$ cat src/rtl/pipe_mem_arbiter.sv
// Arbitrates one single-port, variable-latency memory between the IF and MEM pipeline stages.
// MEM wins by default; IF is forced through after two MEM grants it waited on.
module pipe_mem_arbiter #(
    parameter int unsigned ADDR_W  = 32,
    parameter int unsigned DATA_W  = 32,
    parameter int unsigned TIMEOUT = 255
) (
    input  logic              CLK,
    input  logic              RST_N,
    input  logic              if_req,
    input  logic [ADDR_W-1:0] if_addr,
    output logic [DATA_W-1:0] if_rdata,
    output logic              if_done,
    input  logic              mem_read,
    input  logic              mem_write,
    input  logic [ADDR_W-1:0] mem_addr,
    input  logic [DATA_W-1:0] mem_wdata,
    output logic [DATA_W-1:0] mem_rdata,
    output logic              mem_done,
    input  logic              exception_disable,
    output logic              ram_req,
    output logic              ram_we,
    output logic [ADDR_W-1:0] ram_addr,
    output logic [DATA_W-1:0] ram_wdata,
    input  logic [DATA_W-1:0] ram_rdata,
    input  logic              ram_ack,
    output logic              stall,
    output logic              bus_error
);

    typedef enum logic [2:0] {StIdle, StGntIf, StGntMem, StDrain, StError} state_e;

    localparam logic [7:0] TimeoutLast = 8'(TIMEOUT - 1);

    state_e            state_q, state_d;
    logic [7:0]        cnt_q, cnt_d;
    logic [1:0]        starve_q, starve_d;
    logic              ram_req_q, ram_req_d;
    logic              ram_we_q, ram_we_d;
    logic [ADDR_W-1:0] ram_addr_q, ram_addr_d;
    logic [DATA_W-1:0] ram_wdata_q, ram_wdata_d;
    logic [DATA_W-1:0] if_rdata_q, if_rdata_d;
    logic [DATA_W-1:0] mem_rdata_q, mem_rdata_d;
    logic              if_done_q, if_done_d;
    logic              mem_done_q, mem_done_d;
    logic              stall_q, stall_d;
    logic              bus_error_q, bus_error_d;

    logic mem_any;
    logic if_ok;

    assign mem_any = mem_read | mem_write;
    assign if_ok   = if_req & ~exception_disable;

    always_comb begin
        state_d     = state_q;
        cnt_d       = cnt_q;
        starve_d    = starve_q;
        ram_req_d   = ram_req_q;
        ram_we_d    = ram_we_q;
        ram_addr_d  = ram_addr_q;
        ram_wdata_d = ram_wdata_q;
        if_rdata_d  = if_rdata_q;
        mem_rdata_d = mem_rdata_q;
        if_done_d   = 1'b0;
        mem_done_d  = 1'b0;
        stall_d     = stall_q;
        bus_error_d = bus_error_q;

        case (state_q)
            StIdle: begin
                stall_d = mem_any | if_req;
                if (mem_any && !(starve_q == 2'd2 && if_ok)) begin
                    state_d     = StGntMem;
                    ram_req_d   = 1'b1;
                    ram_we_d    = mem_write;
                    ram_addr_d  = mem_addr;
                    ram_wdata_d = mem_wdata;
                    cnt_d       = '0;
                    if (!if_req) begin
                        starve_d = 2'd0;
                    end else if (starve_q != 2'd2) begin
                        starve_d = starve_q + 2'd1;
                    end
                end else if (if_ok) begin
                    state_d     = StGntIf;
                    ram_req_d   = 1'b1;
                    ram_we_d    = 1'b0;
                    ram_addr_d  = if_addr;
                    ram_wdata_d = '0;
                    cnt_d       = '0;
                    starve_d    = 2'd0;
                end
            end
            StGntIf, StGntMem, StDrain: begin
                if (ram_ack) begin
                    state_d   = StIdle;
                    ram_req_d = 1'b0;
                    ram_we_d  = 1'b0;
                    stall_d   = 1'b0;
                    if (state_q == StGntMem) begin
                        mem_done_d = 1'b1;
                        if (!ram_we_q) begin
                            mem_rdata_d = ram_rdata;
                        end
                    end else if (state_q == StGntIf && !exception_disable) begin
                        if_done_d  = 1'b1;
                        if_rdata_d = ram_rdata;
                    end
                end else if (cnt_q == TimeoutLast) begin
                    state_d     = StError;
                    ram_req_d   = 1'b0;
                    ram_we_d    = 1'b0;
                    stall_d     = 1'b1;
                    bus_error_d = 1'b1;
                end else begin
                    cnt_d   = cnt_q + 8'd1;
                    stall_d = 1'b1;
                    // A flushed fetch must still see its ack before the bus is free again.
                    if (state_q == StGntIf && exception_disable) begin
                        state_d = StDrain;
                    end
                end
            end
            StError: begin
                ram_req_d = 1'b0;
                stall_d   = 1'b1;
            end
            default: state_d = StIdle;
        endcase
    end

    always_ff @(posedge CLK or negedge RST_N) begin
        if (!RST_N) begin
            state_q     <= StIdle;
            cnt_q       <= '0;
            starve_q    <= '0;
            ram_req_q   <= 1'b0;
            ram_we_q    <= 1'b0;
            ram_addr_q  <= '0;
            ram_wdata_q <= '0;
            if_rdata_q  <= '0;
            mem_rdata_q <= '0;
            if_done_q   <= 1'b0;
            mem_done_q  <= 1'b0;
            stall_q     <= 1'b0;
            bus_error_q <= 1'b0;
        end else begin
            state_q     <= state_d;
            cnt_q       <= cnt_d;
            starve_q    <= starve_d;
            ram_req_q   <= ram_req_d;
            ram_we_q    <= ram_we_d;
            ram_addr_q  <= ram_addr_d;
            ram_wdata_q <= ram_wdata_d;
            if_rdata_q  <= if_rdata_d;
            mem_rdata_q <= mem_rdata_d;
            if_done_q   <= if_done_d;
            mem_done_q  <= mem_done_d;
            stall_q     <= stall_d;
            bus_error_q <= bus_error_d;
        end
    end

    assign ram_req   = ram_req_q;
    assign ram_we    = ram_we_q;
    assign ram_addr  = ram_addr_q;
    assign ram_wdata = ram_wdata_q;
    assign if_rdata  = if_rdata_q;
    assign if_done   = if_done_q;
    assign mem_rdata = mem_rdata_q;
    assign mem_done  = mem_done_q;
    assign stall     = stall_q;
    assign bus_error = bus_error_q;

endmodule

$ cat config.mk
export PLATFORM = asap7
export DESIGN_NAME = pipe_mem_arbiter
export DESIGN_NICKNAME = d
export VERILOG_FILES = /design/src/rtl/pipe_mem_arbiter.sv
export SDC_FILE = /design/constraint.sdc
export NUM_CORES = 1
export LEC_CHECK = 0
export BUFFER_PORTS_ARGS = -buffer_cell BUFx2_ASAP7_75t_R
export CAP_MARGIN = 20
export CORE_ASPECT_RATIO = 0.9
export CORE_MARGIN = 1.5
export CORE_UTILIZATION = 30
export CORNER = BC
export DETAILED_ROUTE_END_ITERATION = 10
export GPL_ROUTABILITY_DRIVEN = 0
export PLACE_DENSITY = 0.56
export SETUP_SLACK_MARGIN = 30.0
export SLEW_MARGIN = 20
export SYNTH_ARGS = -nofsm -noshare
export SYNTH_HDL_FRONTEND = slang
export SYNTH_SLANG_ARGS = --single-unit
$ cat constraint.sdc
# times in ps, capacitances in fF
create_clock -name CLK -period 290 [get_ports CLK]
set_input_delay 43.5 -clock CLK [delete_from_list [all_inputs] [get_ports CLK]]
set_output_delay 43.5 -clock CLK [all_outputs]
set_load 10 [all_outputs]
==> results of run 1 <==
worst max path at each step:
stage               start  depth (start not counted)  slack [ps]      endpoint
2_1_floorplan   mem_write                          7         111  ram_addr[10]
3_3_place_gp   state_q[2]                          5          69    state_q[1]
3_5_place_dp   state_q[2]                          5          67    state_q[1]
4_1_cts        state_q[0]                          4          64  ram_wdata[7]
5_1_grt        state_q[0]                          4          50  ram_wdata[7]
6_report       state_q[0]                          4          61  ram_wdata[7]
cell type report:
type,instances,share of cell area
Tie cell,147,0.0455
Timing Repair Buffer,377,0.200
Clock buffer,25,0.0339
Clock inverter,6,0.00341
Sequential cell,147,0.394
Multi-Input combinational cell,358,0.252
Tap cell,128,0.0264
Inverter,144,0.0446
registers in the layout (all words and copies together), names as in the netlist:
register   flops
if_rdata      32
mem_rdata     32
ram_addr      32
ram_wdata     32
cnt_q          8
state_q        3
starve_q       2
bus_error      1
if_done        1
mem_done       1
ram_req        1
ram_we         1
stall          1
cells in the mapped netlist (all sizes together):
cell type  instances
BUF               50
OA21              36
AO21             133
OAI22              1
AND2               3
TIEHI              1
NAND2              8
OR2                3
AO22              34
OR5                2
OAI21              5
OR3                7
DFFASRHQN        147
AO32               2
AOI221             1
AO221              1
INV              144
AOI21              1
XOR2               1
OR4                5
AND3               7
OA211             37
AND4               2
AND5               3
NOR2              66
power by group:
part | switching (mW) | internal (mW) | total, mW
Clock | 0.300 | 0.468 | 0.768
Sequential | 0.206 | 1.28 | 1.49
Combinational | 1.98 | 0.962 | 2.94
stage by stage:
step / instance area [µm²] / util / hold WS [ps] / cells
after floorplan: 108 / - / 26.6 / 846
after global placement: 129 / 0.386 / 45.7 / 1210
after detailed placement: 129 / 0.386 / 45.9 / 1210
after CTS: 140 / 0.418 / 0.104 / 1313
after global routing: 141 / 0.422 / 0.124 / 1332
final: 141 / 0.422 / 3.75 / 1332
logic make-up (layout without fill, tap and decap cells):
logic type             after synthesis  after routing
AO/OA/AOI/OAI                      251            251
buffers and inverters              194            552
flip-flops                         147            147
AND/OR/NAND/NOR                    106            106
other                                1            147
XOR/XNOR                             1              1
critical path: cells and delay by family, from the launching register on:
family / cells / cell delay (ps)
buffers and inverters: 1 / 29
AO/OA/AOI/OAI: 2 / 94
flip-flops: 1 / 56
AND/OR/NAND/NOR: 1 / 29
routing by layer:
| layer | share of wire | up-vias | routed length (µm) |
|---|---|---|---|
| M7 | 0 | - | 0 |
| M6 | 0 | 0 | 0 |
| M5 | 0.058 | 0 | 158 |
| M4 | 0.13 | 145 | 355 |
| M3 | 0.41 | 560 | 1140 |
| M2 | 0.40 | 4397 | 1090 |
| M1 | - | 3126 | - |
==> summary.txt, run 1 <==
Floorplan
  • Cell row count: 64
  • Ports: 269
  • Core area: around 330 µm²
  • Die Y: 20.5 µm
  • Die width: 22.4 µm
  • Die ar.: approximately 460 µm²
  • Initial Util: 0.304

GRT
  • Gr ovfl total: 0
  • Grt peak-use layer: M2
  • M4 usage: 0.0405
  • Grt M3 use: 0.122
  • First-pass GRT wire length: about 4.1 mm
  • GRT M2 Usage: 0.164
  • Largest net degree at the start of global routing: 43
  • GRT Overall Usage: 0.0710
  • Vias in the first global route: 7587

STA
  • Hold Violations, Final: 0
  • Slew at the pin closest to its max-slew limit: 111 ps
  • Setup repair after global routing missed its margin: no
  • Crit path time final: 229 ps
  • Count of final setup violators: 0
  • TNS Setup: 0 ps
  • Max_slew headroom: 0.654
  • Clock Skews: between 4 and 5 ps
  • Worst setup margin: 60.5 ps
  • Slew Limit Fails: 0
  • Part of the cycle the worst path needs: 0.791
  • FMAX: 4360 MHz

Logic synthesis
  • Post-synth top area cell: DFFASRHQNx1
  • Top cell type's share of synthesized area: 0.548
  • Syn avg cell area: approximately 0.15 µm²
  • Yosys warns: 1
  • Synth unique cells: 29
  • Xor/xnor share of the synthesized area: 0.00158
  • Largest family of logic cells by synthesized area: compound AO/OA/AOI/OAI gates
  • Adder-cell area share of the yosys netlist: 0
  • Sequential area share after synthesis: 0.548
  • Flops & latches, synth: 147
  • Largest cells by area after synthesis: DFFASRHQNx1 (55%), AO21x1 (11%), INVx1 (6.2%), NOR2x1 (5.7%), AO22x1 (4.4%)
  • Compound-Gate Fraction of Synth Area: 0.251
  • Post-synthesis simple-gate area fraction: 0.0942
  • Netlist Area Pre-Place: a little over 100 µm²
  • Syn Inst Count: 700

Placement
  • Port bufs: 268
  • Worst slack, placed: 67.0 ps
  • DPL Wire Length: between 1.5 and 2 mm

Worst hold path
  • Worst Hold Path EP: ram_wdata[17]
  • HP Start: mem_wdata[17]
  • Worst hold path type: input pin to register
  • Hold depth: 3

Critical path
  • Worst-path cell chain: AND3x1 > BUFx3 > OA211x2 > AO22x1
  • CP Capture Type: register
  • Reg2Reg Depth: 4
  • Biggest cell delay along the critical path: 58 ps
  • CP max-delay cell: OA211x2
  • Startpoint Class: register
  • Reg2reg start: state_q[0]
  • Crit Path Class: register to register
  • FF-to-FF setup slack: 61 ps
  • Critical path arrival: roughly 290 ps
  • Reg2reg end: ram_wdata[7]
  • CP max FO: 35
  • Req. time, crit path: 346 ps

Clock tree
  • H-tree levels: 4
  • Worst skew pair latency: ~64 ps
  • CTS tree: done
  • # Post-CTS Setup Buffers: 0
  • CTS Root Cell: BUFx4
  • Clk slew on worst S/H paths: 11 ps
  • CTS Sinks: 147
  • CTS buffer count: 17
  • Hold_buf cts: around 70
  • Max Buffers Root-to-Sink: 2
  • CTS resizes: 0

Power
  • Peak supply drop: 7.67 mV
  • Static leakage power: 61.4 nW
  • PD cells: approximately 37000 nW/µm²
  • Total design power: 5.20 mW

Layout
  • Register area: 55.7 µm²
  • Fill cell count: 1715
  • Most common cell after layout, fill and taps aside: BUFx2
  • Diodes inserted: 0
  • Area growth syn-to-layout: 38.9%
  • Layout cell share with drive strength beyond 1: 0.408
  • Most frequent cells in the layout: BUFx2 (360), DFFASRHQNx1 (147), TIEHIx1 (147)
  • Nets: between 1000 and 1500
  • Multi-input logic area: ~36 µm²

Run status
  • Outcome: finished clean

Detailed routing
  • Via count: 8228
  • Initial DRC Count: ~190
  • Final WL: 2.74 mm
  • Avg WL per Cell: 2.06 µm
  • # DRC: 0
  • Pre-antenna DRT Iters: 4
  • Final ANT Viol Nets: 0
  • Vias/cell: between 6 and 7

Run
  • MaxCap Viol Count: 0
Note: power is estimated with default switching activity, not from simulation.
==> inputs of run 2 (changes only) <==
--- a/config.mk
+++ b/config.mk
@@ -13,7 +13,7 @@
 export CORNER = BC
 export DETAILED_ROUTE_END_ITERATION = 10
 export GPL_ROUTABILITY_DRIVEN = 0
-export PLACE_DENSITY = 0.56
+export PLACE_DENSITY = 0.58
 export SETUP_SLACK_MARGIN = 30.0
 export SLEW_MARGIN = 20
 export SYNTH_ARGS = -nofsm -noshare
==> constraint.sdc (replaced) <==
# times in ps, capacitances in fF
create_clock -name CLK -period 210 [get_ports CLK]
set_input_delay 31.5 -clock CLK [delete_from_list [all_inputs] [get_ports CLK]]
set_output_delay 31.5 -clock CLK [all_outputs]
set_load 10 [all_outputs]
==> run 2 against run 1 <==
Net effect: setup slack worse by 31 ps; clock-buffer cell count decreased by 4; die area unchanged; sequential power is 36% higher; non-clock buffer count rose by 145; critical path depth did not move; power is 46% higher; utilization up 4.1 points; largest cell class unchanged; largest power group unchanged.
==> summary.txt, run 2 (synthesized netlist as in run 1, its figures left out) <==
Layout
  • Most frequent cells in the layout: BUFx2 (373), DFFASRHQNx1 (147), TIEHIx1 (147)
  • Area growth syn-to-layout: 52.3%
  • Fill cell count: about 1700
  • Most common cell after layout, fill and taps aside: BUFx2
  • Final std cells w/o fill: 1477
  • Diodes inserted: 0
  • Nets: 1472
  • Util after Layout: 0.462
  • Finished layout cell area: roughly 150 µm²
  • Layout cell share with drive strength beyond 1: 0.474

Detailed routing
  • Final ANT Viol Nets: 0
  • Via count: 8975
  • Vias/cell: 6.08
  • # DRC: 0
  • Final WL: just under 3 mm
  • Initial DRC Count: 234
  • Pre-antenna DRT Iters: 4
  • Avg WL per Cell: 1.97 µm

Power
  • Static leakage power: 73.0 nW
  • Sequential cell fraction of total power: 0.266
  • PD cells: slightly below 50000 nW/µm²
  • Switch share: 0.467
  • Peak supply drop: 11.8 mV
  • Sw power: 3.56 mW
  • Clock share of power: 0.136
  • Internal cell power: 4.06 mW
  • Total design power: 7.62 mW
  • Combinational power share: 0.598

GRT
  • Vias in the first global route: approximately 8000
  • Grt M3 use: 0.131
  • First-pass GRT wire length: 4.41 mm
  • Gr ovfl total: 0
  • Grt peak-use layer: M2
  • GRT M2 Usage: 0.176
  • M4 usage: 0.0420
  • Largest net degree at the start of global routing: 37
  • GRT Overall Usage: 0.0750

Clock tree
  • CTS Sinks: 147
  • Max Buffers Root-to-Sink: 2
  • CTS buffer count: 17
  • H-tree levels: 4
  • CTS tree: done
  • CTS Root Cell: BUFx4
  • Worst skew pair latency: 63 ps
  • Clk slew on worst S/H paths: 12 ps

Floorplan
  • Die ar.: around 460 µm²
  • Die width: 22.4 µm
  • Initial Util: 0.304
  • Cell row count: 64
  • Core area: around 330 µm²
  • Ports: around 270
  • Die Y: approximately 20 µm

Worst hold path
  • Hold depth: 4
  • Worst hold path type: input pin to register
  • Worst Hold Path EP: starve_q[1]
  • HP Start: if_req

STA
  • Slew Limit Fails: 0
  • Setup repair after global routing missed its margin: yes
  • FMAX: 5530 MHz
  • Worst setup margin: just under 30 ps
  • Final hold slack: 3.99 ps
  • Count of final setup violators: 0
  • Clock Skews: roughly 4.2 ps
  • Slew at the pin closest to its max-slew limit: between 70 and 80 ps
  • Max_slew headroom: 0.752
  • TNS Setup: 0 ps
  • Part of the cycle the worst path needs: 0.860
  • Hold Violations, Final: 0
  • Crit path time final: 181 ps

Placement
  • Placed Instances: 1217
  • Worst slack, placed: 25.3 ps
  • Port bufs: 268
  • DPL Wire Length: 2.02 mm
  • Area after DPL: 130 µm²

Run
  • MaxCap Viol Count: 0

Critical path
  • Req. time, crit path: approximately 270 ps
  • CP max FO: 35
  • Startpoint Class: register
  • CP Capture Type: register
  • Reg2reg end: ram_wdata[6]
  • Critical path arrival: 238 ps
  • Reg2reg start: state_q[0]
  • Reg2Reg Depth: 4
  • FF-to-FF setup slack: 29 ps
  • Crit Path Class: register to register

Run status
  • Outcome: finished clean
[run 2: changes by cell type in the layout (fill, tap and decap cells not counted), sizes merged]
| cell | before | now |
|---|---|---|
| BUF | 402 | 543 |
| INV | 150 | 154 |
[run 2: layout make-up]
cell class	instances	area [µm²]	share of cell area
clock buffer	21	4.18	0.0270
inverter	144	6.31	0.0407
tie	147	6.43	0.0415
multi-input combinational	358	35.6	0.230
sequential	147	55.7	0.360
clock inverter	10	0.875	0.00565
timing repair buffer	522	42.0	0.271
tap	128	3.73	0.0241
[run 2: critical path, stage by stage (launching register included)]
cell and delay [ps]:
DFFASRHQNx1 54, AND3x2 27, OA211x2 29, BUFx6f 17, AO22x1 30
[run 2: what timing repair did]
action                                  CTS  global route
cloned                                    0             1
endpoints found under the setup margin  122           169
pin swaps                                 0             1
hold endpoints to repair                151             4
setup buffers                             9            26
hold buffers                            189             4
gates resized for setup                  33            91
[run 2: metal layers]
layer	vias to the layer above	wire [µm]	part of all wire
M1	3416	-	-
M2	4757	1150	0.39
M3	662	1240	0.43
M4	140	384	0.13
M5	0	145	0.050
M6	0	0	0
M7	-	0	0
[run 2: worst max-delay path by stage]
stage / start / slack, ps / to / cells past startpoint
2_1_floorplan: starve_q[1] / 33 / ram_addr[10] / 6
3_3_place_gp: starve_q[1] / 27 / ram_addr[2] / 5
3_5_place_dp: starve_q[1] / 25 / ram_addr[2] / 5
4_1_cts: if_rdata[4] / 30 / if_rdata[4] / 2
5_1_grt: state_q[0] / 26 / ram_wdata[5] / 4
6_report: state_q[0] / 29 / ram_wdata[6] / 4
[run 2: power groups by stage]
stage               logic (mW)  registers [mW]  clock network (mW)
finish                    4.56            2.03                1.03
CTS                       4.26            2.04                1.05
global route              4.71            2.05                1.08
global placement          4.08            2.07                   0
floorplan                 3.29            2.03                   0
detailed placement        4.08            2.07                   0
==> inputs of run 3 (changes only) <==
--- a/config.mk
+++ b/config.mk
@@ -5,6 +5,7 @@
 export SDC_FILE = /design/constraint.sdc
 export NUM_CORES = 1
 export LEC_CHECK = 0
+export ABC_AREA = 1
 export BUFFER_PORTS_ARGS = -buffer_cell BUFx2_ASAP7_75t_R
 export CAP_MARGIN = 20
 export CORE_ASPECT_RATIO = 0.9
==> run 3 against run 2 <==
Net effect: register-to-register slack got worse by 12 ps; combinational power is 5.5% higher; sequential cell count unchanged; first-iteration DRC count decreased by 37%; synthesized cell count increased by 5.0%; sequential share of layout area shrank 4.0 points; clock-buffer cell count rose by 1; synthesized area is 3.9% higher; clock skew is 0.075 ps higher; critical path depth rose by 5; final cell count rose by 10%; critical endpoint is now ram_addr[7].
==> summary.txt, run 3 <==
Placement
  • Placed Instances: between 1000 and 1500
  • DPL Wire Length: 2.06 mm
  • Port bufs: 268
  • Worst slack, placed: -3.87 ps

Power
  • Static leakage power: 90.0 nW
  • Switch share: 0.478
  • Combinational power share: 0.619
  • Clock share of power: 0.135
  • Peak supply drop: around 11 mV
  • Sequential cell fraction of total power: 0.245
  • PD cells: 44600 nW/µm²
  • Internal cell power: 4.05 mW
  • Sw power: 3.71 mW

Clock tree
  • Max Buffers Root-to-Sink: 2
  • CTS Sinks: 147
  • Worst skew pair latency: ~64 ps
  • H-tree levels: 4
  • CTS buffer count: 17
  • Clk slew on worst S/H paths: roughly 15 ps
  • CTS Root Cell: BUFx4
  • CTS tree: done

GRT
  • Largest net degree at the start of global routing: 55
  • First-pass GRT wire length: 4.78 mm
  • Vias in the first global route: about 9000
  • GRT Overall Usage: 0.0798
  • Gr ovfl total: 0

Layout
  • Final std cells w/o fill: 1630
  • Area growth syn-to-layout: 64.8%
  • Diodes inserted: 0
  • Most common cell after layout, fill and taps aside: BUFx2
  • Layout cell share with drive strength beyond 1: 0.507
  • Nets: around 1600
  • Most frequent cells in the layout: BUFx2 (451), INVx1 (182), DFFASRHQNx1 (147), TIEHIx1 (147), BUFx3 (122)

STA
  • Hold Violations, Final: 0
  • Max_slew headroom: 0.717
  • Slew Limit Fails: 0
  • Worst setup margin: 17.2 ps
  • Crit path time final: 193 ps
  • Slew at the pin closest to its max-slew limit: 90.7 ps
  • Clock Skews: 4.26 ps
  • Setup repair after global routing missed its margin: yes
  • FMAX: 5190 MHz
  • Part of the cycle the worst path needs: 0.918
  • Count of final setup violators: 0

Detailed routing
  • Final WL: 3.28 mm
  • Pre-antenna DRT Iters: 3
  • Via count: 9561
  • Vias/cell: 5.87
  • Initial DRC Count: 148
  • Final ANT Viol Nets: 0
  • # DRC: 0
  • Avg WL per Cell: 2.01 µm

Logic synthesis
  • Sequential area share after synthesis: 0.527
  • Post-synth top area cell: DFFASRHQNx1
  • Synth async-reset ratio: 1.00
  • Top cell type's share of synthesized area: 0.527
  • Syn Inst Count: 735
  • Cell with the most instances after synthesis: INVx1
  • Post-synth top cells: INVx1 (187), DFFASRHQNx1 (147), NOR2x1 (80)
  • Synth Flop Type: DFFASRHQNx1
  • Flops & latches, synth: between 100 and 150
  • Syn avg cell area: 0.144 µm²
  • Largest cells by area after synthesis: DFFASRHQNx1 (53%), INVx1 (7.7%), NOR2x1 (6.6%), AO21x1 (5.7%), NAND2x1 (4.8%)
  • Synth unique cells: 29
  • Netlist Area Pre-Place: 106 µm²
  • Yosys warns: 1

Run
  • MaxCap Viol Count: 0

Worst hold path
  • Hold depth: 4
  • HP Start: mem_wdata[6]
  • Worst Hold Path EP: ram_wdata[6]
  • Worst hold path type: input pin to register

Floorplan
  • Initial Util: 0.305
  • Cell row count: between 60 and 70
  • Die Y: 20.8 µm
  • Die width: 22.8 µm
  • Core area: around 350 µm²
  • Die ar.: 474 µm²
  • Ports: 269

Critical path
  • Req. time, crit path: 258 ps
  • CP startpoint: state_q[1]
  • Reg2Reg Depth: 9
  • Crit Path Class: register to register
  • Reg2reg end: ram_addr[7]
  • Reg2reg start: state_q[1]
  • CP Capture Type: register
  • Critical path arrival: 240 ps
  • CP max FO: 6
  • Startpoint Class: register
  • FF-to-FF setup slack: approximately 17 ps

Run status
  • Outcome: finished clean
==> run 3: power groups by stage <==
| stage | Combinational, mW | Sequential (mW) | Clock [mW] |
|---|---|---|---|
| 6_report | 4.81 | 1.90 | 1.05 |
| 5_1_grt | 4.96 | 1.92 | 1.10 |
| 4_1_cts | 4.41 | 1.92 | 1.07 |
| 3_5_place_dp | 3.82 | 1.95 | 0 |
| 3_3_place_gp | 3.80 | 1.95 | 0 |
| 2_1_floorplan | 3.11 | 1.92 | 0 |
==> run 3: cell type report <==
class                           instances  area (µm²)
Sequential cell                       147        55.7
Inverter                              188        8.35
Fill cell                            1679         173
Multi-Input combinational cell        365        41.8
Timing Repair Buffer                  621        52.8
Clock inverter                         10       0.860
Tie cell                              147        6.43
Clock buffer                           22        4.32
Tap cell                              130        3.79
==> run 3: metrics by stage <==
stage / hold WS, ps / setup TNS (ps) / area (µm²) / power, mW / util
after floorplan: 14.6 / 0 / 112 / 5.03 / -
after global placement: 37.2 / -4.23 / 134 / 5.76 / 0.387
after detailed placement: 36.9 / -64.8 / 134 / 5.77 / 0.387
after CTS: 0.0664 / 0 / 165 / 7.39 / 0.476
after global routing: 0.226 / 0 / 174 / 7.98 / 0.502
final: 3.38 / 0 / 174 / 7.76 / 0.502
==> run 3: logic make-up (layout without fill, tap and decap cells) <==
| kind of cell | after synthesis | after routing | synth area share |
|---|---|---|---|
| DFF | 147 | 147 | 0.527 |
| other | 1 | 147 | 0.000414 |
| and+or+nand+nor | 164 | 168 | 0.146 |
| xor gates and xnor gates | 2 | 2 | 0.00304 |
| AOI/OAI and AO/OA | 195 | 195 | 0.210 |
| buffers and inverters | 226 | 841 | 0.114 |
==> run 3: timing repair <==
item | CTS | global route
gates resized for setup | 99 | 136
setup buffers | 28 | 36
gates cloned | 13 | 6
hold buffers | 251 | 2
pin swaps | 25 | 34
hold endpoints to repair | 149 | 2
setup endpoints to repair | 159 | 202
==> run 3: routing by layer <==
metal | global-route usage | routed length [µm] | up-vias
M6 | 0 | 0 | 0
M3 | 0.154 | 1570 | 671
M7 | 0 | 0 | -
M5 | 0.0284 | 167 | 0
M4 | 0.0324 | 373 | 165
M1 | - | - | 3631
M2 | 0.177 | 1170 | 5094
==> run 3: critical path, cell delays in order (launching register included) <==
cell and delay (ps):
DFFASRHQNx1 47, BUFx3 19, NAND2x2 11, NOR2x2 13
NAND2x2 15, BUFx6f 17, BUFx12f 14, BUFx12f 13
AOI21x1 9, AOI22x1 12
==> run 3: worst max-delay path by stage <==
stage                         end  slack, ps  cells past startpoint
global route        mem_rdata[29]         11                      8
global placement    ram_wdata[17]       -0.6                      5
floorplan            ram_addr[10]         29                      7
detailed placement  ram_wdata[23]         -4                      5
finish                ram_addr[7]         17                      9
CTS                   ram_addr[8]         24                      9
